==> src/rtl/keypad_calc_engine.sv <==
`default_nettype none
// ============================================================================
// keypad_calc_engine : two-operand BCD keypad calculator (add / sub / mul).
// Optional backspace key enabled by `define KEYPAD_BACKSPACE_EN.
// Revision: 1.0
// ============================================================================
module keypad_calc_engine #(
  parameter int DIGITS = 6,
  parameter int OPW    = 20,
  parameter int RESW   = 40
) (
  input  logic                  clk,
  input  logic                  rst,
  input  logic                  press,
  input  logic [3:0]            scan_code,
  output logic [RESW-1:0]       result,
  output logic                  result_neg,
  output logic                  result_valid,
  output logic                  busy,
  output logic [4*DIGITS-1:0]   disp_bcd,
  output logic [DIGITS-1:0]     disp_flag,
  output logic [1:0]            op_code
);

  localparam int C_CMAX = (OPW > DIGITS) ? OPW : DIGITS;
  localparam int C_CW   = $clog2(C_CMAX + 1);

  typedef enum logic [2:0] {
    S_ENTER_A = 3'd0,
    S_ENTER_B = 3'd1,
    S_CONV    = 3'd2,
    S_EXEC    = 3'd3,
    S_DONE    = 3'd4
  } state_t;

  state_t               r_state, w_state_nxt;
  logic [4*DIGITS-1:0]  r_buf_a, r_buf_b;
  logic [DIGITS-1:0]    r_flag_a, r_flag_b;
  logic [1:0]           r_op;
  logic [RESW-1:0]      r_acc_a;
  logic [OPW-1:0]       r_acc_b;
  logic [RESW-1:0]      r_prod;
  logic [C_CW-1:0]      r_cnt;
  logic [RESW-1:0]      r_result;
  logic                 r_neg;
  logic                 r_valid;

  logic                 w_digit, w_opkey, w_eq, w_clr;
  logic [1:0]           w_op_sel;
  logic                 w_conv_last, w_exec_last;
  logic [C_CW-1:0]      w_pos;
  logic [3:0]           w_dig_a, w_dig_b;
  logic [RESW-1:0]      w_b_ext;

  assign w_digit  = press && (scan_code <= 4'd9);
  assign w_opkey  = press && (scan_code inside {4'ha, 4'hb, 4'hc});
  assign w_eq     = press && (scan_code == 4'hd);
  assign w_clr    = press && (scan_code == 4'he);
  assign w_op_sel = (scan_code == 4'ha) ? 2'b01 : (scan_code == 4'hb) ? 2'b10 : 2'b00;
`ifdef KEYPAD_BACKSPACE_EN
  logic w_bs;
  assign w_bs = press && (scan_code == 4'hf);
`endif

  assign w_conv_last = (r_cnt == C_CW'(DIGITS - 1));
  assign w_exec_last = (r_op == 2'b10) ? (r_cnt == C_CW'(OPW - 1)) : 1'b1;
  assign w_pos       = C_CW'(DIGITS - 1) - r_cnt;
  assign w_b_ext     = RESW'(r_acc_b);

  // Digit at the current conversion position, MSB first; empty slots give 0.
  always_comb begin
    w_dig_a = 4'd0;
    w_dig_b = 4'd0;
    for (int i = 0; i < DIGITS; i++) begin
      if (w_pos == C_CW'(i)) begin
        if (r_flag_a[i]) w_dig_a = r_buf_a[4*i +: 4];
        if (r_flag_b[i]) w_dig_b = r_buf_b[4*i +: 4];
      end
    end
  end

  always_ff @(posedge clk) begin
    if (rst) r_state <= S_ENTER_A;
    else     r_state <= w_state_nxt;
  end

  always_comb begin
    w_state_nxt = r_state;
    busy        = 1'b0;
    disp_bcd    = r_buf_b;
    disp_flag   = r_flag_b;
    if (w_clr) begin
      w_state_nxt = S_ENTER_A;
    end else begin
      case (r_state)
        S_ENTER_A: if (w_opkey) w_state_nxt = S_ENTER_B;
                   else if (w_eq) w_state_nxt = S_CONV;
        S_ENTER_B: if (w_eq) w_state_nxt = S_CONV;
        S_CONV:    if (w_conv_last) w_state_nxt = S_EXEC;
        S_EXEC:    if (w_exec_last) w_state_nxt = S_DONE;
        S_DONE:    if (w_digit) w_state_nxt = S_ENTER_A;
        default:   w_state_nxt = S_ENTER_A;
      endcase
    end
    case (r_state)
      S_ENTER_A: begin
        disp_bcd  = r_buf_a;
        disp_flag = r_flag_a;
      end
      S_CONV, S_EXEC: busy = 1'b1;
      default: ;
    endcase
  end

  always_ff @(posedge clk) begin
    if (rst || w_clr) begin
      r_buf_a  <= '0;
      r_buf_b  <= '0;
      r_flag_a <= '0;
      r_flag_b <= '0;
      r_op     <= 2'b00;
      r_acc_a  <= '0;
      r_acc_b  <= '0;
      r_prod   <= '0;
      r_cnt    <= '0;
      r_result <= '0;
      r_neg    <= 1'b0;
      r_valid  <= 1'b0;
    end else begin
      r_valid <= 1'b0;
      case (r_state)
        S_ENTER_A: begin
          if (w_digit) begin
            if (!r_flag_a[DIGITS-1]) begin
              r_buf_a  <= {r_buf_a[4*DIGITS-5:0], scan_code};
              r_flag_a <= {r_flag_a[DIGITS-2:0], 1'b1};
            end
          end else if (w_opkey) begin
            r_op <= w_op_sel;
          end else if (w_eq) begin
            r_op    <= 2'b00;
            r_acc_a <= '0;
            r_acc_b <= '0;
            r_prod  <= '0;
            r_cnt   <= '0;
          end
`ifdef KEYPAD_BACKSPACE_EN
          else if (w_bs) begin
            r_buf_a  <= r_buf_a >> 4;
            r_flag_a <= r_flag_a >> 1;
          end
`endif
        end
        S_ENTER_B: begin
          if (w_digit) begin
            if (!r_flag_b[DIGITS-1]) begin
              r_buf_b  <= {r_buf_b[4*DIGITS-5:0], scan_code};
              r_flag_b <= {r_flag_b[DIGITS-2:0], 1'b1};
            end
          end else if (w_opkey) begin
            if (r_flag_b == '0) r_op <= w_op_sel;
          end else if (w_eq) begin
            r_acc_a <= '0;
            r_acc_b <= '0;
            r_prod  <= '0;
            r_cnt   <= '0;
          end
`ifdef KEYPAD_BACKSPACE_EN
          else if (w_bs) begin
            r_buf_b  <= r_buf_b >> 4;
            r_flag_b <= r_flag_b >> 1;
          end
`endif
        end
        S_CONV: begin
          r_acc_a <= (r_acc_a << 3) + (r_acc_a << 1) + RESW'(w_dig_a);
          r_acc_b <= (r_acc_b << 3) + (r_acc_b << 1) + OPW'(w_dig_b);
          r_cnt   <= w_conv_last ? '0 : r_cnt + 1'b1;
        end
        S_EXEC: begin
          if (w_exec_last) begin
            r_cnt   <= '0;
            r_valid <= 1'b1;
            r_neg   <= 1'b0;
            case (r_op)
              2'b01: begin
                if (r_acc_a >= w_b_ext) begin
                  r_result <= r_acc_a - w_b_ext;
                end else begin
                  r_result <= w_b_ext - r_acc_a;
                  r_neg    <= 1'b1;
                end
              end
              2'b10:   r_result <= r_prod + (r_acc_b[0] ? r_acc_a : '0);
              default: r_result <= r_acc_a + w_b_ext;
            endcase
          end else begin
            // Shift-add: acc_a doubles as the shifted multiplicand, acc_b as the multiplier.
            if (r_acc_b[0]) r_prod <= r_prod + r_acc_a;
            r_acc_a <= r_acc_a << 1;
            r_acc_b <= r_acc_b >> 1;
            r_cnt   <= r_cnt + 1'b1;
          end
        end
        S_DONE: begin
          if (w_digit) begin
            r_buf_a  <= (4*DIGITS)'(scan_code);
            r_flag_a <= DIGITS'(1);
            r_buf_b  <= '0;
            r_flag_b <= '0;
            r_op     <= 2'b00;
          end
        end
        default: ;
      endcase
    end
  end

  assign result       = r_result;
  assign result_neg   = r_neg;
  assign result_valid = r_valid;
  assign op_code      = r_op;

endmodule
`default_nettype wire
==> config.mk <==
export PLATFORM = ihp-sg13g2
export DESIGN_NAME = keypad_calc_engine
export DESIGN_NICKNAME = d
export VERILOG_FILES = /design/src/rtl/keypad_calc_engine.sv
export SDC_FILE = /design/constraint.sdc
export NUM_CORES = 1
export LEC_CHECK = 0
export BUFFER_PORTS_ARGS = -buffer_cell sg13g2_buf_2
export CORE_UTILIZATION = 60
export DETAILED_ROUTE_END_ITERATION = 10
export MAX_ROUTING_LAYER = Metal4
export PLACE_DENSITY = 0.77
export SYNTH_ARGS = -nofsm -noshare
export SYNTH_HDL_FRONTEND = slang
export SYNTH_SLANG_ARGS = --single-unit
==> constraint.sdc <==
create_clock -name clk -period 5.9 [get_ports clk]
set_clock_uncertainty 0.2 [all_clocks]
set_input_delay 0.885 -clock clk [delete_from_list [all_inputs] [get_ports clk]]
set_output_delay 0.885 -clock clk [all_outputs]
set_load 0.02 [all_outputs]
==> out/qor.txt, run 1 <==
Peak Freq = 219.4 MHz
Syn. warnings = 1
Clock latency on the worst-skew pair = 340 ps
CP Class = flop to flop
Total die area = 97290 µm²
Max Used Layer = Metal4
RD Place Congestion = 0.6764
P_leak = 1810 nW
Max-slew violation count = 0
Core ar. = 75250 µm²
Power Internal = 0.002912 W
Crit Path Max Fanout = 8
Initial core utilization = 61.15%
Layout net count = 4261
Seq/Total Area, Yosys = 22.57%
Post-Synthesis Cells = 4005
Largest net degree at the start of global routing = 9
Commonest non-fill, non-tap cell in the layout = nor2_1
CTS resizes = 0
First-pass GRT wire length = 182.7 mm
Gr ovfl total = 0
Max-Cap Viols = 0
Pwr/cell area = 77.67 nW/µm²
Num CTS Buffers = 32
Vias in the first global route = 27590
Clock buffer depth = 3
CTS tree = done
Iter 0 DRT Violations = 2501
Crit path buf inv count = 1
Arr. time, crit path = 4580 ps
Syn Area/Cell = 11.49 µm²
Tot Pwr = 0.003786 W
NetSw = 0.0008725 W
Clock-pin slew on the worst setup and hold paths = 30 ps
Hold Crit Class = flop to flop
Routed length per placed instance = 27.71 µm
Pins over their fanout limit = 0
Slew @ Worst Pin = 643.8 ps
Initial antenna violation count = 0
Sequential Power Share = 52.6%
Startpoint Class = flop
Status = finished clean
Rows = 72
Vias per cell = 6.902
Sink Count = 212
I/O pin cnt = 82
Distinct cells, synth = 39
Most frequent cells in the layout = nor2_1 (488), nand2_1 (460), o21ai_1 (445)
Port Buffers = 81
Share of cells above drive strength 1 = 3.126%
Mapped cell area = 46010 µm²
Top cell family by delay on the critical path = compound AO/OA/AOI/OAI gates
Die Ht = 311.9 µm
Crit. End Element = flop
Fillers = 4295
Routed vias = 29360
Clk pwr share = 32.5%
Slew margin rel. = 74.32%
Unrepaired setup endpoints after global routing = false
Switching share of power = 23.05%
Largest stage delay on the critical path = 510 ps
Cts hold-fix bufs = 0
Max VDD drop = 2.415 mV
Worst path cell trace = buf_1, nor2b_1, and3_1, a221oi_1, a21oi_2, a21o_1, a221oi_1, o21ai_1, a221oi_1, o21ai_1, o21ai_1, nand4_1, a21oi_1, o21ai_1, a221oi_1, or3_1, a221oi_1, a21oi_1, xnor2_1, o21ai_1, and2_1
Final ANT Viol Nets = 0
CP required = 5920 ps
Logic pwr share = 14.9%
Routed WL = 117.9 mm
Post-CTS Setup Bufs = 0
Root buf cell = buf_8
Slowest CP cell = a221oi_1
Area Growth Syn to Fin = 5.935%
Post-layout minimum cycle time = 4557 ps
Synth Register Bits = 212
Metal2 Wirelength = 54.80 mm
GRT Total Usage = 21.24%
Final worst path period share = 77.24%
WL Metal4 = 10.51 mm
Setup tns final = 0 ps
# H-tree levels = 2
HPWL after DPL = 93.78 mm
Final Hold Violating Endpoints = 0
Ant. Diodes = 0
Drt drc = 0
DR pass1 iterations = 5
Chip Width = 311.9 µm
Final-report setup violation count = 0
Tapcells = 0
Metal3 Wirelength = 52.58 mm
## metal layers
| metal | GRT usage [%] | vias to the layer above |
|---|---|---|
| Metal1 | - | 14245 |
| Metal2 | 37.80 | 13536 |
| Metal3 | 24.40 | 1579 |
| Metal4 | 0.6923 | 0 |
| Metal5 | - | - |
## worst register-to-register path, stage delays in order (launching register included)
cell and delay (ps):
dfrbpq_1 230, buf_1 180, nor2b_1 70, and3_1 110, a221oi_1 350, a21oi_2 180
a21o_1 150, a221oi_1 510, o21ai_1 160, a221oi_1 290, o21ai_1 200, o21ai_1 120
nand4_1 270, a21oi_1 200, o21ai_1 110, a221oi_1 200, or3_1 150, a221oi_1 260
a21oi_1 190, xnor2_1 110, o21ai_1 110, and2_1 110
## path summary, 6_finish.rpt
kind | from | endpoint | slack (ps) | cells after the start
max | r_cnt[0] | r_acc_a[39] | 1340 | 21
min | r_prod[6] | r_prod[6] | 120 | 2
max reg2reg | r_cnt[0] | r_acc_a[39] | 1340 | 21
min reg2reg | r_prod[6] | r_prod[6] | 120 | 2
## state kept, by name, summed over array words and instances (netlist names), 6 cells and up
register / cells
r_acc_a: 40
r_prod: 40
r_flag_b: 6
r_flag_a: 6
result: 40
r_buf_a: 24
r_buf_b: 24
r_acc_b: 20
## synth_stat cells
| master | number | area share, % |
|---|---|---|
| or3_1 | 28 | 0.77 |
| buf_4 | 21 | 0.66 |
| inv_2 | 1 | 0.016 |
| buf_16 | 2 | 0.20 |
| nor2b_1 | 43 | 0.85 |
| xnor2_1 | 207 | 6.5 |
| mux2_1 | 44 | 1.7 |
| nor4_2 | 3 | 0.14 |
| dfrbpq_1 | 212 | 23 |
| mux4_1 | 2 | 0.17 |
| and3_1 | 16 | 0.44 |
| a22oi_1 | 136 | 3.2 |
| nor2_1 | 488 | 7.7 |
| nand3b_1 | 18 | 0.50 |
| a21oi_2 | 6 | 0.19 |
| nand2_1 | 460 | 7.3 |
| tiehi | 1 | 0.016 |
| or2_1 | 43 | 0.85 |
| nand2b_1 | 51 | 1.0 |
| and2_1 | 52 | 1.0 |
| buf_1 | 437 | 6.9 |
| a221oi_1 | 135 | 4.3 |
| buf_2 | 45 | 0.89 |
| nor3_2 | 2 | 0.071 |
| nor3_1 | 164 | 3.2 |
| nor4_1 | 25 | 0.59 |
| nand4_1 | 48 | 1.1 |
| xor2_1 | 81 | 2.6 |
| nand2_2 | 3 | 0.071 |
| a21o_1 | 79 | 2.2 |
| nand3_1 | 200 | 3.9 |
| a21oi_1 | 358 | 7.1 |
| inv_1 | 114 | 1.3 |
| o21ai_1 | 445 | 8.8 |
| nor2_2 | 2 | 0.047 |
| buf_8 | 4 | 0.21 |
| nor2b_2 | 1 | 0.028 |
| or4_1 | 12 | 0.38 |
| and4_1 | 16 | 0.50 |
## stage by stage
| stage | setup slack, ps | area [µm²] | cells | hold slack [ps] | util [%] |
|---|---|---|---|---|---|
| after floorplan | 2594 | 47540 | 4216 | 83.08 | - |
| after global placement | 1588 | 47340 | 4220 | 98.49 | 62.92 |
| after detailed placement | 1458 | 47340 | 4220 | 103.6 | 62.92 |
| after CTS | 1455 | 48740 | 4254 | 113.1 | 64.78 |
| after global routing | 1045 | 48740 | 4254 | 131.6 | 64.78 |
| final | 1343 | 48740 | 4254 | 120.5 | 64.78 |
## power groups by stage
| stage | logic [W] | clock network [W] | registers (W) |
|---|---|---|---|
| after floorplan | 0.000435 | 0 | 0.00199 |
| after global placement | 0.000540 | 0 | 0.00201 |
| after detailed placement | 0.000545 | 0 | 0.00201 |
| after CTS | 0.000548 | 0.00123 | 0.00199 |
| after global routing | 0.000617 | 0.00129 | 0.00199 |
| final | 0.000564 | 0.00123 | 0.00199 |
## final cells by class
class / count / area (µm²) / share of cell area, %
multi-input cells: 3168 / 30920 / 63.44
clock buffers: 33 / 1388 / 2.848
repair buffers: 513 / 3870 / 7.940
clock inverters: 1 / 10.89 / 0.02233
inverters: 115 / 627.8 / 1.288
flip-flops and latches: 212 / 10390 / 21.31
tie cells: 212 / 1539 / 3.157
## cells by family after synthesis
kind of cell	Yosys count	share of synthesized area [%]
compound gates	1159	25.67
buf+inv	624	10.21
mux	46	1.901
flops	212	22.57
other cells	1	0.01578
xor+xnor	288	9.087
simple gates	1675	30.54
No activity file was read; power rests on OpenSTA's default activity.
==> inputs of run 2 (changes only) <==
- ABC_AREA: not set -> 1
- clock period: 5.9 -> 4.37 ns (I/O delays scaled with it)
==> run 2 against run 1 <==
Sequential share of layout area grew 4.5 points. Wire length is 25% lower. Sequential power up 38%. Synthesized area shrank 18%. Maximum frequency is 15% higher. Clock power is 32% higher. Cell count decreased by 15%. Global-route usage is 2.0 points lower. Register-to-register slack got worse by 920 ps. Critical path type unchanged. Highest routed layer unchanged.
==> out/qor.txt, run 2 <==
Peak Freq = 253.2 MHz
Max-slew violation count = 0
Rows = 65
Slew @ Worst Pin = 645.5 ps
Synth Register Bits = 212
Initial core utilization = 61.35%
Syn Area/Cell = 11.38 µm²
GRT Total Usage = 19.27%
# H-tree levels = 2
P_leak = 1470 nW
Crit. End Element = flop
Mapped cell area = 37690 µm²
CP required = 4360 ps
Synth top cells by count = a21oi_1 (469), nand2_1 (446), nor2_1 (426)
RD Place Congestion = 0.7380
Sink Count = 212
Layout net count = 3619
Placed Area = 38840 µm²
Most frequent cells in the layout = a21oi_1 (469), nand2_1 (445), nor2_1 (426)
Reg-to-reg slack, setup = 420 ps
Total die area = 81590 µm²
Cts hold-fix bufs = 0
Final ANT Viol Nets = 0
Most used cell, CP = nand2_2
Clock latency on the worst-skew pair = 310 ps
Synth area leader = dfrbpq_1
Routed WL = 88.41 mm
Slowest CP cell = dfrbpq_1
DR pass1 iterations = 5
Port Buffers = 81
Die Ht = 285.6 µm
Routed vias = 22808
Final worst path period share = 90.38%
Clock buffer depth = 3
Final instance area = 40300 µm²
Core ar. = 61440 µm²
Syn. warnings = 1
Chip Width = 285.6 µm
Unrepaired setup endpoints after global routing = false
Gr ovfl total = 0
Pwr/cell area = 129.4 nW/µm²
Slew margin rel. = 74.26%
Area Growth Syn to Fin = 6.907%
Initial antenna violation count = 0
Routed length per placed instance = 24.48 µm
Largest stage delay on the critical path = 280 ps
Setup WS post-layout = 420.5 ps
First-pass GRT wire length = 139.8 mm
Crit. Startpoint = r_cnt[1]
Post-layout minimum cycle time = 3949 ps
Post-Synthesis Cells = 3311
Worst Reg2Reg Path Length in Cells = 31
CP Class = flop to flop
I/O pin cnt = 82
Status = finished clean
Top-area cell type share of the netlist area = 27.55%
Crit Path Max Fanout = 8
Setup tns final = 0 ps
Reg2reg start = r_cnt[1]
Seq/Total Area, Yosys = 27.55%
Tapcells = 0
Num CTS Buffers = 32
Hold Crit Class = flop to flop
Iter 0 DRT Violations = 1650
Final Hold Violating Endpoints = 0
Root buf cell = buf_8
Clock-pin slew on the worst setup and hold paths = 30 ps
Vias in the first global route = 21860
Commonest non-fill, non-tap cell in the layout = a21oi_1
HPWL after DPL = 72.48 mm
Pre-CTS setup slack = 360.6 ps
Distinct cells, synth = 39
RR Endpoint = r_acc_b[19]
Startpoint Class = flop
Synth top area cells = dfrbpq_1 (28%), a21oi_1 (11%), nand2_1 (8.6%)
Cell with the most instances after synthesis = a21oi_1
CTS tree = done
Share of cells above drive strength 1 = 8.112%
Max-Cap Viols = 0
Pins over their fanout limit = 0
Ant. Diodes = 0
Largest net degree at the start of global routing = 9
Vias per cell = 6.315
Prevailing post-synth register cell = dfrbpq_1
Tot Pwr = 0.005215 W
Drt drc = 0
Critical path destination = r_acc_b[19]
Final-report setup violation count = 0
Final Util = 65.58%
Arr. time, crit path = 3940 ps
Max VDD drop = 6.758 mV
run 2: worst min path at each step:
| stage | startpoint | to | slack [ps] | depth (start not counted) |
|---|---|---|---|---|
| 2_1_floorplan | r_prod[0] | r_prod[0] | 80 | 2 |
| 3_3_place_gp | r_buf_a[2] | r_buf_a[6] | 100 | 2 |
| 3_5_place_dp | r_buf_a[2] | r_buf_a[6] | 110 | 2 |
| 4_1_cts | r_buf_a[3] | r_buf_a[7] | 120 | 2 |
| 5_1_grt | r_flag_b[5] | r_flag_b[5] | 140 | 2 |
| 6_report | r_buf_a[2] | r_buf_a[6] | 120 | 2 |
run 2: routing by layer:
| layer | wire [µm] | share of wire, % | vias up | global-route usage (%) |
|---|---|---|---|---|
| Metal5 | 0 | 0 | - | - |
| Metal4 | 6709 | 7.6 | 0 | 0.6419 |
| Metal1 | - | - | 11393 | - |
| Metal2 | 42990 | 49 | 10362 | 34.38 |
| Metal3 | 38710 | 44 | 1053 | 22.06 |
run 2: worst max-delay path, delay by kind of cell, from the launching register on:
family / cells / cell delay, ps
AO/OA/AOI/OAI: 8 / 1220
XOR/XNOR: 2 / 350
buffers and inverters: 3 / 230
flip-flops: 1 / 280
AND/OR/NAND/NOR: 18 / 1540
run 2: where the power goes:
group	switching [W]	internal (W)
sequential	0.0000511	0.00270
combinational	0.000576	0.000260
clock	0.000612	0.00101
run 2: metrics by stage:
step | std cells | hold slack, ps
after CTS | 3609 | 120.9
after detailed placement | 3575 | 113.9
after global routing | 3612 | 141.5
final | 3612 | 118.7
after global placement | 3575 | 103.2
after floorplan | 3522 | 84.29
run 2: layout make-up:
class                      instances  area, µm²
timing repair buffer             279       2188
sequential                       212      10390
tie                              212       1539
multi-input combinational       2441      22340
clock inverter                     1      10.89
clock buffer                      33       1388
inverter                         434       2448
fill                            3435      21150
run 2: logic make-up after synthesis:
group	share of synthesized area, %
buffers and inverters	13.22
other	0.01925
flip-flops	27.55
AO/OA/AOI/OAI	22.88
AND/OR/NAND/NOR	31.90
multiplexers	0.5776
XOR/XNOR	3.851
run 2: repair_timing:
action,CTS,global route
setup buffers,0,3
gates resized for setup,0,5
setup endpoints to repair,0,19
==> inputs of run 3 (changes only) <==
- CORE_UTILIZATION: 60 -> 59
- PLACE_DENSITY: 0.77 -> 0.76
==> run 3 against run 2 <==
Critical path depth unchanged. Setup slack got worse by 82 ps. Cell count hardly changed. Sequential share of layout area about the same. Sequential power about the same. Clock-buffer cell count is the same. Wire length is 0.74% higher. Global-route usage decreased by 0.24 points. Non-clock buffer count is 3 lower. Register-to-register slack worse by 80 ps. Critical endpoint is now result[6]. Largest cell class unchanged. Highest routed layer unchanged.
==> out/qor.txt, run 3 (synthesized netlist as in run 2, its figures left out) <==
Worst Reg2Reg Path Length in Cells = 31
CTS resizes = 0
Max-Cap Viols = 0
Total die area = 82810 µm²
NetSw = 0.001246 W
Final ANT Viol Nets = 0
Crit. Startpoint = r_acc_a[5]
Core ar. = 62990 µm²
Hold depth = 2
Final-report setup violation count = 0
Sequential Power Share = 52.8%
Initial core utilization = 59.84%
# H-tree levels = 2
Routed WL = 89.06 mm
Post-layout minimum cycle time = 4032 ps
Arr. time, crit path = 4020 ps
Layout net count = 3616
Largest net degree at the start of global routing = 9
Ant. Diodes = 0
Reg-to-reg slack, setup = 340 ps
P_leak = 1570 nW
Unrepaired setup endpoints after global routing = false
Clk pwr share = 31.2%
Area Growth Syn to Fin = 6.773%
Most frequent cells in the layout = a21oi_1 (469), nand2_1 (446), nor2_1 (426)
First-pass GRT wire length = 139.4 mm
Hold slack = 112.4 ps
Largest stage delay on the critical path = 320 ps
Slowest CP cell = dfrbpq_1
Fillers = 3535
HPWL after DPL = 73.00 mm
GRT Total Usage = 19.03%
Rows = 66
Logic pwr share = 16.0%
Crit Path Max Fanout = 8
Initial antenna violation count = 0
Share of cells above drive strength 1 = 7.952%
Status = finished clean
Routed length per placed instance = 24.68 µm
Die Ht = 287.8 µm
Num CTS Buffers = 32
Startpoint Class = flop
I/O pin cnt = 82
Clock buffer depth = 3
Pwr/cell area = 129.8 nW/µm²
Drt drc = 0
Routed vias = 22911
Iter 0 DRT Violations = 1690
Final worst path period share = 92.26%
Clock latency on the worst-skew pair = 320 ps
Gr ovfl total = 0
Port Buffers = 81
Peak Freq = 248.0 MHz
Hold Crit Class = flop to flop
Max VDD drop = 5.499 mV
Crit. End Element = flop
Critical path destination = result[6]
Vias per cell = 6.348
Sink Count = 212
Slew margin rel. = 78.54%
Root buf cell = buf_8
DR pass1 iterations = 6
CP Class = flop to flop
Setup tns final = 0 ps
Tot Pwr = 0.005223 W
Pins over their fanout limit = 0
CP required = 4360 ps
Tapcells = 0
Final Hold Violating Endpoints = 0
CTS tree = done
Slew @ Worst Pin = 538.0 ps
Vias in the first global route = 21659
Multi-input logic area = 22320 µm²
Switching share of power = 23.87%
Clock-pin slew on the worst setup and hold paths = 30 ps
Reg2reg start = r_acc_a[5]
Power Internal = 0.003975 W
Flip-flop and latch area = 10390 µm²
Cts hold-fix bufs = 0
RR Endpoint = result[6]
Commonest non-fill, non-tap cell in the layout = a21oi_1
RD Place Congestion = 0.7333
Final Util = 63.90%
Max-slew violation count = 0
Chip Width = 287.8 µm
## run 3: how the worst min path moves through the flow
stage                  to       start
6_report       r_buf_a[7]  r_buf_a[3]
5_1_grt         r_prod[0]   r_prod[0]
4_1_cts        r_buf_a[7]  r_buf_a[3]
3_5_place_dp   r_buf_a[7]  r_buf_a[3]
3_3_place_gp   result_neg  result_neg
2_1_floorplan   r_prod[0]   r_prod[0]
## run 3: layout make-up
cell class,instances,area share (%)
inverters,434,6.082
flip-flops and latches,212,25.80
clock inverters,1,0.02705
tie cells,212,3.823
clock buffers,33,3.449
repair buffers,276,5.360
multi-input cells,2441,55.45
## run 3: power by group through the flow
stage,combinational [W],clock (W),sequential [W]
finish,0.000836,0.00163,0.00276
global route,0.000917,0.00171,0.00276
CTS,0.000812,0.00164,0.00275
detailed placement,0.000808,0,0.00278
global placement,0.000786,0,0.00278
floorplan,0.000639,0,0.00275
## run 3: critical path, delay by kind of cell (launching register included)
family,cells,cell delay [ps]
compound gates,11,1160
buf+inv,9,1020
flops,1,320
simple gates,11,1190
## run 3: per-layer routing
layer	track usage [%]	vias to the layer above	routed length, µm
Metal3	22.35	1090	39600
Metal4	0.6894	0	6882
Metal2	33.22	10411	42580
Metal1	-	11410	-
Metal5	-	-	0
## run 3: repair_timing
action | in CTS | in global routing
setup buffers | 0 | 1
setup endpoints to repair | 0 | 1
hold endpoints to repair | 0 | 0
## run 3: through the flow
step / setup WS (ps) / cell area (µm²) / instances
after floorplan: 1267 / 39230 / 3522
after detailed placement: 437.6 / 38830 / 3574
final: 338.3 / 40250 / 3609
after global routing: 3.375 / 40250 / 3609
after CTS: 419.4 / 40230 / 3608
after global placement: 505.0 / 38830 / 3574
